Note: the PDK is modified. The flow below ran on ASAP7 with modified .lib files, in which the cells' delays, pin capacitances and power were randomly rescaled. The results are therefore not those of the original ASAP7. The other PDK files (.lef, .gds, wire RC) are unchanged.

==> src/rtl/opgc_pkg.sv <==
// Shared types for the operand gather/reduce block: reduction modes, FSM states
// and a constant clog2 helper used to size the select and result buses.
package opgc_pkg;

    typedef enum logic [1:0] {
        OPGC_SUM = 2'b00,
        OPGC_MAX = 2'b01,
        OPGC_MIN = 2'b10,
        OPGC_XOR = 2'b11
    } opgc_mode_e;

    typedef enum logic [1:0] {
        COLLECT = 2'b00,
        CALC    = 2'b01,
        HOLD    = 2'b10
    } opgc_state_e;

    // Ceiling log2; returns 0 for n <= 1.
    function automatic int opgc_clog2(input int n);
        int r;
        r = 0;
        for (int v = n - 1; v > 0; v = v >> 1) begin
            r++;
        end
        return r;
    endfunction

endpackage

==> src/rtl/opgc_slot.sv <==
// One operand slot: a WIDTH-bit data register plus its filled flag.
// clr has priority over wr_en so an accepted result always empties the slot.
module opgc_slot #(
    parameter int WIDTH = 4
) (
    input  logic             clock,
    input  logic             rst_n,
    input  logic             clr,
    input  logic             wr_en,
    input  logic [WIDTH-1:0] d,
    output logic [WIDTH-1:0] q,
    output logic             filled
);

    always_ff @(posedge clock) begin
        if (!rst_n || clr) begin
            q      <= '0;
            filled <= 1'b0;
        end else if (wr_en) begin
            q      <= d;
            filled <= 1'b1;
        end
    end

endmodule

==> src/rtl/opnd_gather_calc.sv <==
// Operand collector and reducer: fills N_OPND slots, then presents SUM/MAX/MIN/XOR.
// Define OPGC_AUTO_ACK_EN for strobe-style output that ignores res_ready.
module opnd_gather_calc
    import opgc_pkg::*;
#(
    parameter  int WIDTH  = 4,
    parameter  int N_OPND = 4,
    localparam int SEL_W  = (opgc_clog2(N_OPND) < 1) ? 1 : opgc_clog2(N_OPND),
    localparam int RES_W  = WIDTH + opgc_clog2(N_OPND)
) (
    input  logic              clock,
    input  logic              rst_n,
    input  logic [WIDTH-1:0]  d_in,
    input  logic [SEL_W-1:0]  sel,
    input  logic              capture,
    input  logic [1:0]        mode,
    output logic [RES_W-1:0]  result,
    output logic              res_valid,
    input  logic              res_ready,
    output logic [N_OPND-1:0] fill_mask,
    output logic              err
);

    opgc_state_e       state;
    logic [WIDTH-1:0]  slot_q [N_OPND];
    logic [N_OPND-1:0] wr_en;
    logic [N_OPND-1:0] next_mask;
    logic              sel_ok;
    logic              slot_clr;
    logic              accept;

    logic [RES_W-1:0]  red_sum;
    logic [WIDTH-1:0]  red_max;
    logic [WIDTH-1:0]  red_min;
    logic [WIDTH-1:0]  red_xor;
    logic [RES_W-1:0]  red_out;

    assign sel_ok = (32'(sel) < 32'(N_OPND));

`ifdef OPGC_AUTO_ACK_EN
    assign accept = (state == HOLD);
`else
    assign accept = (state == HOLD) && res_valid && res_ready;
`endif

    assign slot_clr = accept;

    // Decode the write strobe and predict the mask this capture would produce.
    always_comb begin
        wr_en     = '0;
        next_mask = fill_mask;
        for (int i = 0; i < N_OPND; i++) begin
            if ((state == COLLECT) && capture && (sel == SEL_W'(i))) begin
                wr_en[i]     = 1'b1;
                next_mask[i] = 1'b1;
            end
        end
    end

    for (genvar g = 0; g < N_OPND; g++) begin : g_slot
        opgc_slot #(
            .WIDTH (WIDTH)
        ) u_slot (
            .clock  (clock),
            .rst_n  (rst_n),
            .clr    (slot_clr),
            .wr_en  (wr_en[g]),
            .d      (d_in),
            .q      (slot_q[g]),
            .filled (fill_mask[g])
        );
    end

    // SUM is carried at full RES_W precision so it cannot wrap.
    always_comb begin
        red_sum = '0;
        red_max = '0;
        red_min = '1;
        red_xor = '0;
        for (int i = 0; i < N_OPND; i++) begin
            red_sum = red_sum + RES_W'(slot_q[i]);
            if (slot_q[i] > red_max) begin
                red_max = slot_q[i];
            end
            if (slot_q[i] < red_min) begin
                red_min = slot_q[i];
            end
            red_xor = red_xor ^ slot_q[i];
        end
        case (opgc_mode_e'(mode))
            OPGC_SUM: red_out = red_sum;
            OPGC_MAX: red_out = RES_W'(red_max);
            OPGC_MIN: red_out = RES_W'(red_min);
            OPGC_XOR: red_out = RES_W'(red_xor);
            default:  red_out = red_sum;
        endcase
    end

    always_ff @(posedge clock) begin
        if (!rst_n) begin
            state     <= COLLECT;
            result    <= '0;
            res_valid <= 1'b0;
            err       <= 1'b0;
        end else begin
            err <= capture && ((state != COLLECT) || !sel_ok);
            case (state)
                COLLECT: begin
                    if (capture && sel_ok && (&next_mask)) begin
                        state <= CALC;
                    end
                end
                CALC: begin
                    result    <= red_out;
                    res_valid <= 1'b1;
                    state     <= HOLD;
                end
                HOLD: begin
                    if (accept) begin
                        res_valid <= 1'b0;
                        state     <= COLLECT;
                    end
                end
                default: begin
                    state     <= COLLECT;
                    res_valid <= 1'b0;
                end
            endcase
        end
    end

endmodule

==> config.mk <==
export PLATFORM = asap7
export DESIGN_NAME = opnd_gather_calc
export DESIGN_NICKNAME = d
export VERILOG_FILES = /design/src/rtl/opgc_pkg.sv /design/src/rtl/opgc_slot.sv /design/src/rtl/opnd_gather_calc.sv
export SDC_FILE = /design/constraint.sdc
export NUM_CORES = 1
export LEC_CHECK = 0
export BC_NLDM_LIB_FILES = /design/modified/asap7sc7p5t_AO_RVT_FF_nldm_211120.lib /design/modified/asap7sc7p5t_INVBUF_RVT_FF_nldm_220122.lib /design/modified/asap7sc7p5t_OA_RVT_FF_nldm_211120.lib /design/modified/asap7sc7p5t_SIMPLE_RVT_FF_nldm_211120.lib /design/modified/asap7sc7p5t_SEQ_RVT_FF_nldm_220123.lib
export BUFFER_PORTS_ARGS = -buffer_cell BUFx2_ASAP7_75t_R
export CORE_MARGIN = 1
export CORE_UTILIZATION = 45
export CORNER = BC
export CTS_CLUSTER_DIAMETER = 40
export CTS_CLUSTER_SIZE = 24
export DETAILED_ROUTE_END_ITERATION = 16
export MAX_ROUTING_LAYER = M5
export PLACE_DENSITY = 0.65
export SLEW_MARGIN = 25
export SYNTH_ARGS = -nofsm -noshare
export SYNTH_HDL_FRONTEND = slang
export SYNTH_SLANG_ARGS = --single-unit
export TNS_END_PERCENT = 30
==> constraint.sdc <==
# times in ps, capacitances in fF
create_clock -name clock -period 400 [get_ports clock]
set_clock_uncertainty 10 [all_clocks]
set_input_delay 20 -clock clock [delete_from_list [all_inputs] [get_ports clock]]
set_output_delay 20 -clock clock [all_outputs]
set_load 1 [all_outputs]
==> asap7_excerpts/config.mk <==
# Excerpt of asap7/config.mk
# A value set with ?= is a default, which the design's own settings replace.
export DONT_USE_CELLS          = *x1p*_ASAP7* *xp*_ASAP7*
export DONT_USE_CELLS          += SDF* ICG*
export PLACE_DENSITY ?= 0.60
export MIN_ROUTING_LAYER       ?= M2
export MIN_CLK_ROUTING_LAYER   ?= M4
export MAX_ROUTING_LAYER       ?= M7
==> asap7_excerpts/tech.lef <==
# Excerpt of asap7/lef/asap7_tech_1x_201209.lef
LAYER M1
  TYPE ROUTING ;
  DIRECTION VERTICAL ;
  PITCH 0.036 ;
  WIDTH 0.018 ;
END M1
LAYER M2
  TYPE ROUTING ;
  DIRECTION HORIZONTAL ;
  WIDTH 0.018 ;
  PITCH 0.045 0.036 ;
END M2
LAYER M3
  TYPE ROUTING ;
  DIRECTION VERTICAL ;
  PITCH 0.036 ;
  WIDTH 0.018 ;
END M3
LAYER M4
  TYPE ROUTING ;
  DIRECTION HORIZONTAL ;
  PITCH 0.048 ;
  WIDTH 0.024 ;
END M4
LAYER M5
  TYPE ROUTING ;
  DIRECTION VERTICAL ;
  PITCH 0.048 ;
  WIDTH 0.024 ;
END M5
LAYER M6
  TYPE ROUTING ;
  DIRECTION HORIZONTAL ;
  PITCH 0.064 ;
  WIDTH 0.032 ;
END M6
LAYER M7
  TYPE ROUTING ;
  DIRECTION VERTICAL ;
  PITCH 0.064 ;
  WIDTH 0.032 ;
  TYPE ROUTING ;
  DIRECTION VERTICAL ;
END M7
# Excerpt of asap7/lef/asap7sc7p5t_28_R_1x_220121a.lef
SITE asap7sc7p5t
  CLASS CORE ;
  SIZE 0.054 BY 0.270 ;
END asap7sc7p5t
==> asap7_excerpts/setRC.tcl <==
# Excerpt of asap7/setRC.tcl
# kohm/um and fF/um, for estimates until the routed wires are extracted.
set_layer_rc -layer M2 -resistance 4.62311E-02 -capacitance 1.84542E-01
set_layer_rc -layer M3 -resistance 3.63251E-02 -capacitance 1.53955E-01
set_layer_rc -layer M4 -resistance 2.03083E-02 -capacitance 1.89434E-01
set_layer_rc -layer M5 -resistance 1.93005E-02 -capacitance 1.71593E-01
set_layer_rc -layer M6 -resistance 1.18619E-02 -capacitance 1.76146E-01
set_layer_rc -layer M7 -resistance 1.25311E-02 -capacitance 1.47030E-01
set_wire_rc -signal -resistance 3.23151E-02 -capacitance 1.73323E-01
set_wire_rc -clock -resistance 5.13971E-02 -capacitance 1.44549E-01
==> asap7_excerpts/modified/cells.lib <==
/* modified .lib (not the original values) */
/* Excerpt of the modified library that the flow read. Cells: for some kinds of gate, the type with
   the most total area after synthesis (run 1). Some cells of the worst setup path after layout (run
   1) are included. Delay tables are given for some arcs of that path, cut to the rows and columns
   near its slews and loads. Where several tables fit an arc's edges, the slowest sets its delay;
   tables that set no delay on this path are left out. The other tables are samples, cut to their
   first index points. Units and nominal conditions, the same in each file, are given once. Other
   cells, attributes and tables are omitted. */
/* /design/modified/asap7sc7p5t_AO_RVT_FF_nldm_211120.lib (modified) */
library (asap7sc7p5t_AO_RVT_FF_nldm_211120) {
  delay_model : table_lookup;
  capacitive_load_unit (1,ff);
  leakage_power_unit : "1pW";
  time_unit : "1ps";
  voltage_unit : "1V";
  input_threshold_pct_fall : 50;
  input_threshold_pct_rise : 50;
  nom_voltage : 0.77;
  output_threshold_pct_fall : 50;
  output_threshold_pct_rise : 50;
  slew_lower_threshold_pct_fall : 10;
  slew_lower_threshold_pct_rise : 10;
  slew_upper_threshold_pct_fall : 90;
  slew_upper_threshold_pct_rise : 90;
  lu_table_template (delay_template_7x7_x1) {
    variable_1 : input_net_transition;
    variable_2 : total_output_net_capacitance;
  }
  cell (AO21x1_ASAP7_75t_R) {
    area : 0.08748;
    leakage_power () {
      value : 75.4539;
    }
    pin (Y) {
      direction : output;
      function : "(A1 * A2) + (B)";
    }
    pin (A1) {
      direction : input;
      capacitance : 0.663409;
    }
    pin (A2) {
      direction : input;
      capacitance : 0.678565;
    }
    pin (B) {
      direction : input;
      capacitance : 0.678875;
    }
  }
  cell (AOI211x1_ASAP7_75t_R) {
    area : 0.17496;
    pin (Y) {
      direction : output;
      function : "(!A1 * !B * !C) + (!A2 * !B * !C)";
      timing () {
        related_pin : "A2";
        timing_sense : negative_unate;
        timing_type : combinational;
        cell_rise (delay_template_7x7_x1) {
          index_1 ("5, 10, 20");
          index_2 ("0.72, 1.44");
          values ( \
            "8.5006, 11.0431", \
            "9.35118, 11.9197", \
            "10.5486, 13.3729" \
          );
        }
      }
    }
    pin (A1) {
      direction : input;
      capacitance : 0.979874;
    }
    pin (A2) {
      direction : input;
      capacitance : 1.06679;
    }
    pin (B) {
      direction : input;
      capacitance : 1.04333;
    }
    pin (C) {
      direction : input;
      capacitance : 1.13386;
    }
  }
}
/* /design/modified/asap7sc7p5t_INVBUF_RVT_FF_nldm_220122.lib (modified) */
library (asap7sc7p5t_INVBUF_RVT_FF_nldm_211120) {
  lu_table_template (delay_template_7x7_x1) {
    variable_1 : input_net_transition;
    variable_2 : total_output_net_capacitance;
  }
  cell (BUFx2_ASAP7_75t_R) {
    area : 0.0729;
    leakage_power () {
      value : 65.2339;
    }
    pin (Y) {
      direction : output;
      function : "A";
      timing () {
        related_pin : "A";
        timing_sense : positive_unate;
        timing_type : combinational;
        cell_rise (delay_template_7x7_x1) {
          index_1 ("5, 10, 20");
          index_2 ("1.44, 2.88");
          values ( \
            "8.08479, 9.54185", \
            "9.05625, 10.5096", \
            "10.7779, 12.2221" \
          );
        }
      }
    }
    pin (A) {
      direction : input;
      capacitance : 0.715532;
    }
  }
  cell (INVx1_ASAP7_75t_R) {
    area : 0.04374;
    leakage_power () {
      value : 39.7918;
    }
    pin (Y) {
      direction : output;
      function : "!A";
      timing () {
        related_pin : "A";
        timing_sense : negative_unate;
        timing_type : combinational;
        cell_rise (delay_template_7x7_x1) {
          index_1 ("40, 80");
          index_2 ("1.44, 2.88");
          values ( \
            "13.2321, 18.439", \
            "17.8796, 24.8205" \
          );
        }
      }
    }
    pin (A) {
      direction : input;
      capacitance : 0.820459;
    }
  }
}
/* /design/modified/asap7sc7p5t_OA_RVT_FF_nldm_211120.lib (modified) */
library (asap7sc7p5t_OA_RVT_FF_nldm_211120) {
  lu_table_template (delay_template_7x7_x1) {
    variable_1 : input_net_transition;
    variable_2 : total_output_net_capacitance;
  }
  power_lut_template (power_template_7x7_x1) {
    variable_1 : input_transition_time;
    variable_2 : total_output_net_capacitance;
  }
  cell (OA211x2_ASAP7_75t_R) {
    area : 0.11664;
    leakage_power () {
      value : 167.002;
    }
    pin (Y) {
      direction : output;
      function : "(A1 * B * C) + (A2 * B * C)";
      internal_power () {
        related_pin : "C";
        when : "(!A1 * A2 * B)";
        rise_power (power_template_7x7_x1) {
          index_1 ("5, 10");
          index_2 ("1.44, 2.88, 5.76");
          values ( \
            "0.200753, 0.206001, 0.214079", \
            "0.198891, 0.203962, 0.212109" \
          );
        }
      }
    }
    pin (A1) {
      direction : input;
      capacitance : 0.606106;
    }
    pin (A2) {
      direction : input;
      capacitance : 0.638869;
    }
    pin (B) {
      direction : input;
      capacitance : 0.489459;
    }
    pin (C) {
      direction : input;
      capacitance : 0.500932;
    }
  }
  cell (OA31x2_ASAP7_75t_R) {
    area : 0.2187;
    pin (Y) {
      direction : output;
      function : "(A1 * B1) + (A2 * B1) + (A3 * B1)";
      timing () {
        related_pin : "A1";
        timing_sense : positive_unate;
        timing_type : combinational;
        cell_rise (delay_template_7x7_x1) {
          index_1 ("10, 20");
          index_2 ("1.44, 2.88");
          values ( \
            "16.3341, 18.3787", \
            "18.4944, 20.5291" \
          );
        }
      }
    }
    pin (A1) {
      direction : input;
      capacitance : 1.09408;
    }
    pin (A2) {
      direction : input;
      capacitance : 1.09891;
    }
    pin (A3) {
      direction : input;
      capacitance : 1.29773;
    }
    pin (B1) {
      direction : input;
      capacitance : 0.622904;
    }
  }
}
/* /design/modified/asap7sc7p5t_SIMPLE_RVT_FF_nldm_211120.lib (modified) */
library (asap7sc7p5t_SIMPLE_RVT_FF_nldm_250407) {
  lu_table_template (delay_template_7x7) {
    variable_1 : input_net_transition;
    variable_2 : total_output_net_capacitance;
  }
  power_lut_template (power_template_7x7) {
    variable_1 : input_transition_time;
    variable_2 : total_output_net_capacitance;
  }
  cell (AND2x2_ASAP7_75t_R) {
    area : 0.08748;
    cell_leakage_power : 74.9394;
    leakage_power () {
      value : 74.9394;
    }
    pin (Y) {
      direction : output;
      function : "(A * B)";
    }
    pin (A) {
      direction : input;
      capacitance : 0.678632;
    }
    pin (B) {
      direction : input;
      capacitance : 0.692413;
    }
  }
  cell (AND5x2_ASAP7_75t_R) {
    area : 0.2916;
    pin (Y) {
      direction : output;
      function : "(A * B * C * D * E)";
      timing () {
        related_pin : "E";
        timing_sense : positive_unate;
        timing_type : combinational;
        cell_rise (delay_template_7x7) {
          index_1 ("5, 10, 20, 40");
          index_2 ("5.76, 11.52, 23.04");
          values ( \
            "33.3873, 41.8379, 56.8762", \
            "34.1474, 42.6013, 57.6299", \
            "35.2936, 43.7472, 58.7854", \
            "36.9325, 45.4019, 60.4626" \
          );
        }
      }
    }
    pin (A) {
      direction : input;
      capacitance : 1.30396;
    }
    pin (B) {
      direction : input;
      capacitance : 1.24632;
    }
    pin (C) {
      direction : input;
      capacitance : 1.28447;
    }
    pin (D) {
      direction : input;
      capacitance : 1.24451;
    }
    pin (E) {
      direction : input;
      capacitance : 1.23044;
    }
  }
  cell (FAx1_ASAP7_75t_R) {
    area : 0.20412;
    cell_leakage_power : 219.599;
    leakage_power () {
      value : 219.599;
    }
    pin (CON) {
      direction : output;
      function : "(!A * !B) + (!A * !CI) + (!B * !CI)";
    }
    pin (SN) {
      direction : output;
      function : "(A * B * !CI) + (A * !B * CI) + (!A * B * CI) + (!A * !B * !CI)";
    }
    pin (A) {
      direction : input;
      capacitance : 2.41107;
    }
    pin (B) {
      direction : input;
      capacitance : 2.64554;
    }
    pin (CI) {
      direction : input;
      capacitance : 1.94852;
    }
  }
  cell (MAJx2_ASAP7_75t_R) {
    area : 0.13122;
    pin (Y) {
      direction : output;
      function : "(A * B) + (A * C) + (B * C)";
      timing () {
        related_pin : "C";
        timing_sense : positive_unate;
        timing_type : combinational;
        when : "(!A * B)";
        cell_fall (delay_template_7x7) {
          index_1 ("5, 10");
          index_2 ("1.44, 2.88");
          values ( \
            "15.583, 17.619", \
            "16.6662, 18.7004" \
          );
        }
      }
    }
    pin (A) {
      direction : input;
      capacitance : 0.778905;
    }
    pin (B) {
      direction : input;
      capacitance : 1.47583;
    }
    pin (C) {
      direction : input;
      capacitance : 1.27093;
    }
  }
  cell (NAND2x1_ASAP7_75t_R) {
    area : 0.08748;
    cell_leakage_power : 116.836;
    leakage_power () {
      value : 116.836;
    }
    pin (Y) {
      direction : output;
      function : "(!A) + (!B)";
      timing () {
        related_pin : "A";
        timing_sense : negative_unate;
        timing_type : combinational;
        cell_rise (delay_template_7x7) {
          index_1 ("5, 10");
          index_2 ("0.72, 1.44");
          values ( \
            "6.1264, 7.70819", \
            "7.42124, 9.01248" \
          );
        }
      }
      internal_power () {
        related_pin : "B";
        rise_power (power_template_7x7) {
          index_1 ("5, 10, 20");
          index_2 ("0.72, 1.44, 2.88");
          values ( \
            "0.150215, 0.164234, 0.177061", \
            "0.137005, 0.149168, 0.163315", \
            "0.132335, 0.139611, 0.149373" \
          );
        }
      }
    }
    pin (A) {
      direction : input;
      capacitance : 1.1653;
    }
    pin (B) {
      direction : input;
      capacitance : 1.16699;
    }
  }
  cell (NOR2x1_ASAP7_75t_R) {
    area : 0.08748;
    cell_leakage_power : 37.6158;
    leakage_power () {
      value : 37.6158;
    }
    pin (Y) {
      direction : output;
      function : "(!A * !B)";
    }
    pin (A) {
      direction : input;
      capacitance : 1.08944;
    }
    pin (B) {
      direction : input;
      capacitance : 1.10419;
    }
  }
  cell (NOR3x2_ASAP7_75t_R) {
    area : 0.2916;
    pin (Y) {
      direction : output;
      function : "(!A * !B * !C)";
      timing () {
        related_pin : "C";
        timing_sense : negative_unate;
        timing_type : combinational;
        cell_fall (delay_template_7x7) {
          index_1 ("20, 40");
          index_2 ("5.76, 11.52");
          values ( \
            "19.0054, 25.7729", \
            "24.5058, 31.9073" \
          );
        }
      }
    }
    pin (A) {
      direction : input;
      capacitance : 2.90047;
    }
    pin (B) {
      direction : input;
      capacitance : 2.83544;
    }
    pin (C) {
      direction : input;
      capacitance : 2.63188;
    }
  }
  cell (OR3x1_ASAP7_75t_R) {
    area : 0.08748;
    cell_leakage_power : 100.473;
    leakage_power () {
      value : 100.473;
    }
    pin (Y) {
      direction : output;
      function : "(A) + (B) + (C)";
      timing () {
        related_pin : "A";
        timing_sense : positive_unate;
        timing_type : combinational;
        cell_rise (delay_template_7x7) {
          index_1 ("5, 10");
          index_2 ("0.72, 1.44, 2.88");
          values ( \
            "9.18669, 11.1008, 14.6885", \
            "10.4808, 12.3974, 15.992" \
          );
        }
      }
    }
    pin (A) {
      direction : input;
      capacitance : 0.862877;
    }
    pin (B) {
      direction : input;
      capacitance : 0.809407;
    }
    pin (C) {
      direction : input;
      capacitance : 0.853074;
    }
  }
  cell (XNOR2x2_ASAP7_75t_R) {
    area : 0.16038;
    cell_leakage_power : 121.948;
    leakage_power () {
      value : 121.948;
    }
    pin (Y) {
      direction : output;
      function : "(A * B) + (!A * !B)";
      timing () {
        related_pin : "A";
        timing_sense : non_unate;
        timing_type : combinational;
        cell_rise (delay_template_7x7) {
          index_1 ("5, 10, 20");
          index_2 ("1.44, 2.88");
          values ( \
            "13.0632, 14.4917", \
            "13.7911, 15.223", \
            "15.0651, 16.4952" \
          );
        }
      }
    }
    pin (A) {
      direction : input;
      capacitance : 1.49349;
    }
    pin (B) {
      direction : input;
      capacitance : 1.39979;
    }
  }
}
/* /design/modified/asap7sc7p5t_SEQ_RVT_FF_nldm_220123.lib (modified) */
library (asap7sc7p5t_SEQ_RVT_FF_nldm_220123) {
  lu_table_template (delay_template_7x7) {
    variable_1 : input_net_transition;
    variable_2 : total_output_net_capacitance;
  }
  power_lut_template (passive_power_template_7x1) {
    variable_1 : input_transition_time;
  }
  cell (DFFHQNx1_ASAP7_75t_R) {
    area : 0.2916;
    leakage_power () {
      value : 143.163;
    }
    pin (QN) {
      direction : output;
      function : "IQN";
      timing () {
        related_pin : "CLK";
        timing_sense : non_unate;
        timing_type : rising_edge;
        cell_fall (delay_template_7x7) {
          index_1 ("5, 10, 20");
          index_2 ("5.76, 11.52");
          values ( \
            "49.417, 63.899", \
            "50.9149, 65.3826", \
            "53.5735, 68.0708" \
          );
        }
      }
    }
    pin (CLK) {
      direction : input;
      capacitance : 0.694273;
      internal_power () {
        when : "(!D * !QN)";
        fall_power (passive_power_template_7x1) {
          index_1 ("5, 10");
          values ( \
            "0.372268, 0.369263" \
          );
        }
      }
    }
    pin (D) {
      direction : input;
      capacitance : 0.826395;
    }
    ff (IQN,IQNN) {
      clocked_on : "CLK";
      next_state : "!D";
    }
  }
}
# results with the modified .lib
# Use of the excerpt's cells after synthesis (run 1)
[synth_cell_usage]
columns = ["lib_cell", "count", "total_area_um2"]
rows = [
  ["DFFHQNx1", 30, 8.748],
  ["OA211x2", 27, 3.149],
  ["NAND2x1", 31, 2.712],
  ["FAx1", 9, 1.837],
  ["INVx1", 42, 1.837],
  ["AO21x1", 19, 1.662],
  ["AND2x2", 13, 1.137],
  ["OR3x1", 11, 0.962],
  ["XNOR2x2", 5, 0.802],
  ["NOR2x1", 9, 0.787],
  ["BUFx2", 10, 0.729],
  ["OA31x2", 3, 0.656],
  ["AOI211x1", 3, 0.525],
  ["MAJx2", 3, 0.394],
  ["AND5x2", 1, 0.292],
  ["NOR3x2", 1, 0.292],
  ["other types (28)", 90, 10.570],
  ["all cells", 307, 37.092],
]

# Slew, load and delay along the final worst setup path (run 1)
# Extracted parasitics: loads include the wires, and delays are computed at the effective capacitance, not at the whole load.
[layout_launch]
kind = "register -> register"
launch_clock_arrival_ps = 24.6
[layout_arcs]
columns = ["lib_cell", "pins", "edges", "input_wire_delay_ps", "input_transition_ps", "load_fF", "arc_delay_ps", "t_out_ps"]
rows = [
  ["DFFHQNx1", "CLK to QN", "rise to fall", 0.0, 17.0, 9.27, 61.3, 85.9],
  ["INVx1", "A to Y", "fall to rise", 0.5, 56.4, 2.28, 18.5, 104.9],
  ["AO22x1", "A2 to Y", "rise to rise", 0.1, 23.2, 3.28, 25.8, 130.9],
  ["AO32x1", "B1 to Y", "rise to rise", 0.4, 22.3, 10.88, 45.0, 176.3],
  ["AO221x1", "A2 to Y", "rise to rise", 1.4, 64.4, 1.33, 28.1, 205.8],
  ["AND5x2", "E to Y", "rise to rise", 0.1, 12.5, 4.74, 32.8, 238.7],
  ["NOR3x2", "C to Y", "rise to fall", 0.4, 20.4, 6.77, 20.1, 259.1],
  ["AO21x2", "A2 to Y", "fall to fall", 0.6, 26.2, 2.74, 22.2, 282.0],
  ["MAJx2", "B to Y", "fall to fall", 0.2, 10.6, 1.47, 17.7, 299.9],
  ["MAJx2", "C to Y", "fall to fall", 0.1, 7.8, 2.00, 16.9, 317.0],
  ["AO21x2", "A2 to Y", "fall to fall", 0.2, 9.4, 3.57, 19.1, 336.2],
  ["AOI211x1", "A2 to Y", "fall to rise", 0.3, 12.5, 1.21, 11.4, 347.9],
  ["OA31x2", "A1 to Y", "rise to rise", 0.1, 18.6, 0.95, 17.5, 365.5],
]
[layout_capture]
arrival_ps = 365.6
t_required_ps = 408.9
path_slack_ps = 43.3

# results with the modified .lib
==> impl_metrics.csv, run 1 <==
group,metric,value,unit
cts,clk_latency,25,ps
synth,ys_ff_latch,30,
floorplanning,chipWidth,11.08,microns
placement,hpwl,581.4,microns
synth,postSynthCellCount,307,
placement,port-buffer-count,23,
critical_path,path_buf_inv,1,
power,peakVddDrop,0.001463,V
synth,syn-num-nets,328,
critical_path,reg2regPathDepth,12,
layout,design_area,40.77,sq um
sta,finalCriticalPeriod,356.7,ps
layout,drive_above_1_share,39.34,%
power,pwr-share-clk,26.6,%
sta,setup_ws,43.29,ps
min_path,holdPathEnd,"state[1]$_SDFFE_PN0P_",
power,p_sw_share,53.78,%
route,drcViolationCount,0,
critical_path,setup.worst_path.start_class,"flop",
sta,hold_ws,2.429,ps
cts,cts_buffer_depth,2,
layout,synthToLayoutAreaGrowth,9.904,%
floorplanning,die-area,122.7,sq um
global_route,grt_first_pass_wirelength,1218,microns
route,avgRoutedWirePerCell,1.794,microns
critical_path,critical_path.max_fanout,11,
sta,fmax,2803,MHz
floorplanning,rows,33,
cts,cts_root_buffer,"BUFx2",
power,p_leak,30.55,nW
layout,fin_util,50.73,%
sta,tns,0,ps
route,ant_nets,0,
sta,final-setup-viol-count,0,
power,comb_power_share,46.8,%
floorplanning,initial_core_util,46.16,%
critical_path,critPathArrivalTime,366,ps
cts,cts.sinks,30,
sta,fin_crit_sh,89.18,%
critical_path,setup.worst_path.class,"reg -> reg",
cts,cts_tree,"done",
critical_path,cpPeakStageDelay,61,ps
route,first_iter_violations,91,
sta,rsz0062_at_grt,"no",
route,m4_length,42,microns
sta,tightest_slew,86.19,ps
synth,synth-async-reset-ratio,0,%
global_route,grt.total_usage,9.816,%
route,drtPass1Iterations,4,
global_route,grt_max_degree,19,
floorplanning,design.portCount,24,
cts,cts_buffers,5,
cts,cts_resized,0,
global_route,grt_pass1_vias,2599,
critical_path,end_kind,"flop",
cts,clk_pin_slew,18,ps
critical_path,worstPathCellList,"INVx1 > AO22x1 > AO32x1 > AO221x1 > AND5x2 > NOR3x2 > AO21x2 > MAJx2 > MAJx2 > AO21x2 > AOI211x1 > OA31x2",
cts,htreeDepth,2,
floorplanning,die_h,11.08,microns
status,status,"finished clean",
sta,hold_viol,0,
min_path,hold_depth,3,
power,p_int,0.1180,mW
sta,slew_headroom,73.06,%
global_route,grt-ovfl-total,0,
floorplanning,coreArea,80.35,sq um
placement,dp_worst_setup_slack,40.99,ps
critical_path,reg2reg_from,"g_slot[1].u_slot.q[3]$_SDFFE_PP0P_",
run,maxCapViolations,0,
placement,gp_congestion,0.6205,
layout,nets,353,
critical_path,crit_required,409,ps
route,wl_m2,305,microns
route,dr_wl_m3,357,microns
critical_path,cpLargestDelayFamily,"compound AO/OA/AOI/OAI gates",
synth,avgSynthCellArea,0.1208,sq um
synth,synthFlopType,"DFFHQNx1",
critical_path,r2r_slack,43,ps
route,num_vias,2705,
critical_path,r2r_end,"result[1]$_SDFFE_PN0P_",
layout,diodes,0,
min_path,hp-class,"in -> reg",
synth,synth.distinct_cells,44,
power,power_density,6264,mW/mm^2
route,routed_wl,716,microns
power,power_frac_seq,26.6,%
critical_path,crit_slowest_cell,"DFFHQNx1",
synth,synth_area,37.09,sq um
power,p_sw,0.1373,mW
sta,slew_violations,0,
synth,yosysWarnings,1,
route,routed_via_density,6.779,
placement,placed_area,39.70,sq um
synth,ys_seq_area_share,23.58,%
min_path,hp-start,"rst_n",
-- through the flow --
step | std cells | power (mW)
after floorplan | 307 | 0.1768
after global placement | 385 | 0.1874
after detailed placement | 385 | 0.1886
after CTS | 399 | 0.2573
after global routing | 399 | 0.2664
final | 399 | 0.2553
-- worst register-to-register path, stage by stage, from the launching register on --
cell	delay [ps]
DFFHQNx1	61
INVx1	19
AO22x1	26
AO32x1	45
AO221x1	29
AND5x2	33
NOR3x2	20
AO21x2	23
MAJx2	18
MAJx2	17
AO21x2	19
AOI211x1	12
OA31x2	18
-- power by group through the flow --
stage,Clock [mW],Combinational [mW],Sequential [mW]
final,0.0679,0.120,0.0679
after global routing,0.0725,0.126,0.0682
after CTS,0.0698,0.120,0.0678
after detailed placement,0,0.119,0.0700
after global placement,0,0.118,0.0699
after floorplan,0,0.108,0.0689
-- area by class of cell --
cell class | instances | area [sq um]
multi-input cells | 216 | 24.90
flip-flops and latches | 30 | 8.748
clock inverters | 1 | 0.07290
repair buffers | 33 | 2.464
fillers | 437 | 39.58
well taps | 66 | 1.925
inverters | 46 | 2.100
clock buffers | 7 | 0.5540
-- Yosys cell counts, types with 7 or more instances --
cell      instances  area share (%)
INVx1            42             5.0
NAND2x1          31             7.3
DFFHQNx1         30              24
OA211x2          27             8.5
AO21x1           19             4.5
OA21x2           14             3.9
AND2x2           13             3.1
AND3x1           12             2.8
OR3x1            11             2.6
BUFx2            10             2.0
FAx1              9             5.0
NOR2x1            9             2.1
AND4x1            7             1.9
AOI21x1           7             2.2
-- layout by cell type, fill, tap and decap left out, types with 2 or more instances in the layout --
cell	instances
AO21x1	19
NOR2x1	9
AO211x2	3
MAJx2	3
NAND3x1	3
OA31x2	3
FAx1	9
OA21x2	14
OR3x2	2
OAI21x1	5
NAND2x1	31
AND3x1	12
AO32x1	4
DFFHQNx1	30
AND2x2	13
AOI211x1	3
XOR2x2	3
INVx1	42
AOI21x1	7
OR3x1	11
AO221x1	2
OR2x2	4
OA22x2	2
AND4x1	7
BUFx3	4
AO21x2	2
AO22x1	2
INVx2	3
OA211x2	27
XNOR2x2	5
BUFx2	35
-- what timing repair did --
item | 4_1_cts | 5_1_grt
endpoints found under the hold margin | 20 | 0
hold buffers | 6 | 0
setup endpoints to repair | 0 | 0
setup buffers | 0 | 0
-- worst max path at each step --
stage | from | to | slack (ps) | cells after the start
final | g_slot[1].u_slot.q[3]$_SDFFE_PP0P_ | result[1]$_SDFFE_PN0P_ | 43 | 12
after global routing | g_slot[1].u_slot.q[3]$_SDFFE_PP0P_ | result[1]$_SDFFE_PN0P_ | 33 | 12
after CTS | g_slot[1].u_slot.q[3]$_SDFFE_PP0P_ | result[1]$_SDFFE_PN0P_ | 44 | 12
after detailed placement | g_slot[1].u_slot.q[3]$_SDFFE_PP0P_ | result[1]$_SDFFE_PN0P_ | 41 | 12
after global placement | g_slot[1].u_slot.q[3]$_SDFFE_PP0P_ | result[1]$_SDFFE_PN0P_ | 46 | 12
after floorplan | g_slot[1].u_slot.q[3]$_SDFFE_PP0P_ | result[1]$_SDFFE_PN0P_ | 75 | 13
-- state kept, by name, summed over array words and instances, names as in the netlist --
name and flops:
res_valid 1, g_slot.u_slot.filled 4, g_slot.u_slot.q 16, state 2, result 6, err 1
-- kinds of logic after synthesis --
group           share of synthesized area [%]
compound gates                          31.72
xor+xnor                                3.459
fa+ha+maj                               6.014
buf+inv                                 9.277
flops                                   23.58
simple gates                            25.94
-- metal layers --
layer	vias to the layer above	global-route usage, %	share of wire [%]
M7	-	-	0
M6	0	-	0
M5	0	1.672	1.5
M4	16	1.577	5.9
M3	107	14.97	50
M2	1483	18.29	43
M1	1099	-	-
No activity file was read; power rests on OpenSTA's default activity.
==> inputs of run 2 (changes only) <==
--- a/config.mk
+++ b/config.mk
@@ -7,6 +7,8 @@
 export LEC_CHECK = 0
 export BC_NLDM_LIB_FILES = /design/modified/asap7sc7p5t_AO_RVT_FF_nldm_211120.lib /design/modified/asap7sc7p5t_INVBUF_RVT_FF_nldm_220122.lib /design/modified/asap7sc7p5t_OA_RVT_FF_nldm_211120.lib /design/modified/asap7sc7p5t_SIMPLE_RVT_FF_nldm_211120.lib /design/modified/asap7sc7p5t_SEQ_RVT_FF_nldm_220123.lib
 export BUFFER_PORTS_ARGS = -buffer_cell BUFx2_ASAP7_75t_R
+export CAP_MARGIN = 20
+export CORE_ASPECT_RATIO = 0.9
 export CORE_MARGIN = 1
 export CORE_UTILIZATION = 45
 export CORNER = BC
@@ -18,5 +20,7 @@
 export SLEW_MARGIN = 25
 export SYNTH_ARGS = -nofsm -noshare
 export SYNTH_HDL_FRONTEND = slang
+export SYNTH_HIERARCHICAL = 1
+export SYNTH_MINIMUM_KEEP_SIZE = 0
 export SYNTH_SLANG_ARGS = --single-unit
 export TNS_END_PERCENT = 30
# results with the modified .lib
==> impl_metrics.csv, run 2 <==
group,metric,value,unit
layout,register_area,8.748,sq um
floorplanning,initial_core_util,46.23,%
synth,yosysMostFrequentCell,"INVx1",
sta,slew_headroom,76.58,%
placement,port-buffer-count,23,
sta,rsz0062_at_grt,"no",
floorplanning,rows,32,
sta,tns,0,ps
synth,yosysWarnings,36,
critical_path,crit_slowest_cell,"DFFHQNx1",
power,comb_power_share,30.3,%
power,peakVddDrop,0.002269,V
route,dr_wl_m3,347,microns
synth,synth_commonest_cells,"INVx1 (62), OA211x2 (33), DFFHQNx1 (30)",
route,drcViolationCount,0,
layout,largest_register_ffs,16,
global_route,grt_pass1_vias,2547,
cts,htreeDepth,2,
critical_path,end_kind,"flop",
global_route,grt.total_usage,9.368,%
route,num_vias,2881,
power,p_int,0.1306,mW
layout,multi_input_area,26.00,sq um
cts,cts_root_buffer,"BUFx2",
critical_path,cpLargestDelayFamily,"compound AO/OA/AOI/OAI gates",
sta,hold_viol,0,
critical_path,setup.worst_path.start_class,"flop",
power,power_density,5546,mW/mm^2
power,pwr-share-clk,43.8,%
min_path,hp-class,"in -> reg",
synth,synth-async-reset-ratio,0,%
critical_path,critical_path.max_fanout,11,
floorplanning,coreArea,83.98,sq um
run,maxCapViolations,0,
synth,postSynthCellCount,333,
layout,final_common_cell,"INVx1",
global_route,grt-ovfl-total,0,
placement,hpwl,590.5,microns
layout,nets,375,
layout,regMostFlops,"g_slot.u_slot/q",
placement,numPlacedInstances,410,
cts,cts_tree,"done",
layout,fill_cells,446,
route,maxUsedRoutingLayer,"M5",
route,wl_m2,312,microns
sta,slew_violations,0,
synth,synth_area,38.83,sq um
cts,cts_setup_buffers,0,
status,status,"finished clean",
synth,synth_top_area_share,22.53,%
power,p_sw,0.1050,mW
synth,ys_ff_latch,30,
global_route,grt_max_degree,31,
layout,diodes,0,
placement,dp_worst_setup_slack,89.26,ps
sta,final-setup-viol-count,0,
sta,fmax,3246,MHz
critical_path,crit_required,409,ps
layout,layout_common_cells,"INVx1 (62), OA211x2 (33), DFFHQNx1 (30)",
critical_path,critPathArrivalTime,317,ps
cts,cts_buffers,5,
sta,fin_crit_sh,77.02,%
layout,largestRegisters,"g_slot.u_slot/q: 16 flops, result: 6 flops, g_slot.u_slot/filled: 4 flops",
layout,drive_above_1_share,38.14,%
route,drtPass1Iterations,4,
layout,fin_cells,418,
critical_path,setup.worst_path.class,"reg -> reg",
power,p_total,0.2356,mW
floorplanning,chipWidth,11.79,microns
layout,synthToLayoutAreaGrowth,9.424,%
synth,synthFlopType,"DFFHQNx1",
route,ant_nets,0,
route,routed_via_density,6.892,
cts,cts_buffer_depth,2,
critical_path,path_buf_inv,1,
cts,cts.sinks,30,
critical_path,worstPathCellList,"INVx1 > OR2x6 > AO21x1 > AOI21x1 > OR4x1 > AO22x2 > OA211x2 > AO21x2 > AO221x1 > OAI21x1 > AND3x1 > OA31x2",
floorplanning,design.portCount,24,
power,p_sw_share,44.57,%
power,p_leak,32.71,nW
synth,avgSynthCellArea,0.1166,sq um
cts,clk_pin_slew,20,ps
global_route,grt_first_pass_wirelength,1183,microns
synth,syn-num-nets,354,
power,power_frac_seq,25.9,%
synth,synth.distinct_cells,36,
sta,setup_ws,91.90,ps
route,avgRoutedWirePerCell,1.775,microns
route,first_iter_violations,93,
sta,finalCriticalPeriod,308.1,ps
synth,yosys.area.top_type,"DFFHQNx1",
cts,clk_latency,26,ps
sta,tightest_slew,74.94,ps
critical_path,cpPeakStageDelay,41,ps
placement,gp_congestion,0.5833,
floorplanning,die_h,10.81,microns
floorplanning,die-area,127.5,sq um
synth,synth_area_leaders,"DFFHQNx1 (23%), OA211x2 (9.9%), INVx1 (7.0%)",
route,routed_wl,742,microns
synth,ys_seq_area_share,22.53,%
route,m4_length,70,microns
run 2: path summary, 6_finish.rpt:
| kind | cells after the start | endpoint | startpoint | slack [ps] |
|---|---|---|---|---|
| max | 12 | result[2]$_SDFFE_PN0P_ | g_slot[0].u_slot/q[3]$_SDFFE_PP0P_ | 92 |
| min | 3 | err$_SDFF_PN0_ | capture | 1 |
| max reg2reg | 12 | result[2]$_SDFFE_PN0P_ | g_slot[0].u_slot/q[3]$_SDFFE_PP0P_ | 92 |
| min reg2reg | 2 | result[3]$_SDFFE_PN0P_ | result[3]$_SDFFE_PN0P_ | 35 |
run 2: kinds of logic after synthesis:
group,count (synthesis),share of synthesized area [%]
adder cells (fa/ha/maj),11,5.407
buffers and inverters,75,10.51
AO/OA/AOI/OAI,104,33.31
flip-flops,30,22.53
XOR/XNOR,12,4.957
AND/OR/NAND/NOR,101,23.28
run 2: repair_timing:
item                                    CTS  global route
endpoints found under the hold margin     1             0
resized for setup                         0             0
hold buffers                              1             0
endpoints found under the setup margin    0             0
run 2: area by class of cell:
| class | instances | area share, % |
|---|---|---|
| Sequential cell | 30 | 20.59 |
| Clock buffer | 7 | 2.917 |
| Multi-Input combinational cell | 228 | 61.19 |
| Inverter | 65 | 6.795 |
| Tap cell | 64 | 4.393 |
| Timing Repair Buffer | 24 | 4.118 |
run 2: power by group through the flow:
stage          registers, mW  clock network [mW]  logic [mW]
2_1_floorplan         0.0632                   0      0.0622
3_3_place_gp          0.0633                   0      0.0706
3_5_place_dp          0.0634                   0      0.0710
4_1_cts               0.0612               0.103      0.0712
5_1_grt               0.0613               0.106      0.0746
6_report              0.0611               0.103      0.0713
run 2: tightest hold or removal path: cells and delay by family:
family                 cells  cell delay [ps]
AO/OA/AOI/OAI              1               16
buffers and inverters      2               14
run 2: routing by layer:
| layer | vias up | track usage (%) |
|---|---|---|
| M1 | 1157 | - |
| M2 | 1547 | 17.86 |
| M3 | 159 | 13.72 |
| M4 | 18 | 2.165 |
| M5 | 0 | 1.178 |
| M6 | 0 | - |
| M7 | - | - |
run 2: through the flow:
stage               utilization, %  cell area (sq um)  hold slack [ps]
finish                       50.59              42.49            1.401
global route                 50.59              42.49            1.313
CTS                          50.59              42.49            2.037
detailed placement           49.03              41.17            25.18
global placement             49.03              41.17            25.19
floorplan                        -              38.83            8.086
==> inputs of run 3 (changes only) <==
--- a/config.mk
+++ b/config.mk
@@ -16,7 +16,7 @@
 export CTS_CLUSTER_SIZE = 24
 export DETAILED_ROUTE_END_ITERATION = 16
 export MAX_ROUTING_LAYER = M5
-export PLACE_DENSITY = 0.65
+export PLACE_DENSITY = 0.67
 export SLEW_MARGIN = 25
 export SYNTH_ARGS = -nofsm -noshare
 export SYNTH_HDL_FRONTEND = slang
==> constraint.sdc (replaced) <==
# times in ps, capacitances in fF
create_clock -name clock -period 260 [get_ports clock]
set_clock_uncertainty 10 [all_clocks]
set_input_delay 13 -clock clock [delete_from_list [all_inputs] [get_ports clock]]
set_output_delay 13 -clock clock [all_outputs]
set_load 1 [all_outputs]
# results with the modified .lib
==> impl_metrics.csv, run 3 (synthesis gave the netlist of run 2 again) <==
group,metric,value,unit
global_route,grt_pass1_vias,2925,
floorplanning,chipWidth,11.79,microns
layout,diodes,0,
route,routed_via_density,6.385,
floorplanning,die_h,10.81,microns
route,wl_m2,322,microns
power,p_leak,38.39,nW
route,avgRoutedWirePerCell,1.547,microns
layout,drive_above_1_share,50.95,%
layout,largest_register_ffs,16,
layout,regMostFlops,"g_slot.u_slot/q",
global_route,grt.total_usage,9.923,%
sta,fmax,3743,MHz
floorplanning,rows,32,
placement,gp_congestion,0.6090,
sta,hold_viol,0,
route,dr_wl_m3,356,microns
layout,largestRegisters,"g_slot.u_slot/q: 16 flops, result: 6 flops, g_slot.u_slot/filled: 4 flops",
critical_path,critical_path.max_fanout,4,
global_route,grt_first_pass_wirelength,1271,microns
route,first_iter_violations,84,
min_path,hold_depth,3,
critical_path,cpPeakStageDelay,41,ps
critical_path,end_kind,"flop",
sta,tns,-20.74,ps
run,maxCapViolations,0,
route,routed_wl,752,microns
critical_path,r2r_slack,-7,ps
sta,slew_violations,0,
sta,hold_ws,1.288,ps
floorplanning,coreArea,83.98,sq um
placement,hpwl,612.4,microns
cts,cts_buffers,5,
cts,htreeDepth,2,
min_path,hp-start,"d_in[1]",
cts,cts.sinks,30,
cts,cts_buffer_depth,2,
critical_path,crit_slowest_cell,"DFFHQNx1",
layout,layout_common_cells,"BUFx3 (60), INVx1 (56), OA211x2 (33), BUFx2 (33), DFFHQNx1 (30)",
sta,tightest_slew,60.95,ps
sta,rsz0062_at_grt,"yes",
sta,slew_headroom,80.95,%
power,p_total,0.3330,mW
route,m4_length,57,microns
power,power_density,6900,mW/mm^2
sta,setup_ws,-7.148,ps
power,peakVddDrop,0.002454,V
layout,fill_cells,478,
global_route,grt_max_degree,31,
status,status,"complete, but fails checks",
critical_path,reg2regPathDepth,13,
layout,final_common_cell,"BUFx3",
critical_path,r2r_end,"result[2]$_SDFFE_PN0P_",
route,drtPass1Iterations,3,
critical_path,worstPathCellList,"INVx1 > BUFx3 > BUFx3 > AO31x2 > AO21x1 > AO22x2 > AO22x2 > OA211x2 > AO21x2 > AO221x1 > OAI21x1 > AND3x1 > OA31x2",
sta,finalCriticalPeriod,267.1,ps
cts,clk_pin_slew,18,ps
floorplanning,initial_core_util,46.23,%
min_path,holdPathEnd,"g_slot[1].u_slot/q[1]$_SDFFE_PP0P_",
floorplanning,design.portCount,24,
placement,dp_worst_setup_slack,-14.47,ps
sta,fin_crit_sh,102.7,%
floorplanning,die-area,127.5,sq um
layout,nets,442,
route,ant_nets,0,
critical_path,setup.worst_path.start_class,"flop",
layout,fin_util,57.47,%
layout,synthToLayoutAreaGrowth,24.29,%
critical_path,crit_required,269,ps
sta,final-setup-viol-count,5,
cts,clk_latency,25,ps
critical_path,critPathArrivalTime,276,ps
status,violations,"setup timing",
cts,cts_tree,"done",
placement,port-buffer-count,23,
global_route,grt-ovfl-total,0,
cts,cts_root_buffer,"BUFx2",
min_path,hp-class,"in -> reg",
route,drcViolationCount,0,
route,num_vias,3103,
critical_path,reg2reg_from,"g_slot[1].u_slot/q[3]$_SDFFE_PP0P_",
critical_path,setup.worst_path.class,"reg -> reg",
## run 3: cell count changes in the layout (fill, tap and decap cells not counted), sizes merged
cell / before / now
BUF: 31 / 98
INV: 65 / 66
## run 3: critical path: cells and delay by family, from the launching register on
family | cells | cell delay (ps)
AOI/OAI and AO/OA | 9 | 157
buffers and inverters | 3 | 33
and+or+nand+nor | 1 | 19
DFF | 1 | 41
## run 3: layout make-up
type | instances | area [sq um] | area share (%)
clock inverter | 1 | 0.07290 | 0.1511
sequential | 30 | 8.748 | 18.13
tap | 64 | 1.866 | 3.867
timing repair buffer | 91 | 7.800 | 16.16
clock buffer | 7 | 0.5540 | 1.148
multi-input combinational | 228 | 26.23 | 54.35
inverter | 65 | 2.989 | 6.193
## run 3: worst max path at each step
stage                                            start                      to  slack, ps  cells after the start
floorplan           g_slot[0].u_slot/q[3]$_SDFFE_PP0P_  result[2]$_SDFFE_PN0P_        -20                     13
global placement    g_slot[1].u_slot/q[3]$_SDFFE_PP0P_  result[2]$_SDFFE_PN0P_        -11                     13
detailed placement  g_slot[1].u_slot/q[3]$_SDFFE_PP0P_  result[5]$_SDFFE_PN0P_        -14                     11
CTS                 g_slot[1].u_slot/q[3]$_SDFFE_PP0P_  result[2]$_SDFFE_PN0P_         -7                     13
global route        g_slot[0].u_slot/q[3]$_SDFFE_PP0P_  result[1]$_SDFFE_PN0P_        -14                     13
finish              g_slot[1].u_slot/q[3]$_SDFFE_PP0P_  result[2]$_SDFFE_PN0P_         -7                     13
## run 3: per-stage QoR
stage          std cells  cell area [sq um]
5_1_grt              486              48.26
3_5_place_dp         467              46.47
4_1_cts              479              47.43
3_3_place_gp         467              46.47
6_report             486              48.26
2_1_floorplan        333              38.90
## run 3: power breakdown
part           internal (mW)  total, mW  leakage [nW]  switching (mW)
clock                 0.0250      0.106         0.321          0.0808
combinational         0.0501      0.133          33.4          0.0827
sequential            0.0914     0.0944          4.68         0.00299
total                  0.166      0.333          38.4           0.166
## run 3: what timing repair did
| item | CTS | global route |
|---|---|---|
| hold endpoints to repair | 2 | 1 |
| setup buffers | 1 | 6 |
| cloned | 0 | 0 |
| resized for setup | 2 | 7 |
| endpoints found under the setup margin | 6 | 6 |
| pin swaps | 4 | 22 |
| hold buffers | 3 | 1 |
## run 3: layer usage
layer | track usage, % | part of all wire, % | up-vias
M7 | - | 0 | -
M1 | - | - | 1292
M3 | 15.07 | 47 | 120
M2 | 18.40 | 43 | 1676
M5 | 1.615 | 2.0 | 0
M6 | - | 0 | 0
M4 | 1.815 | 7.6 | 15
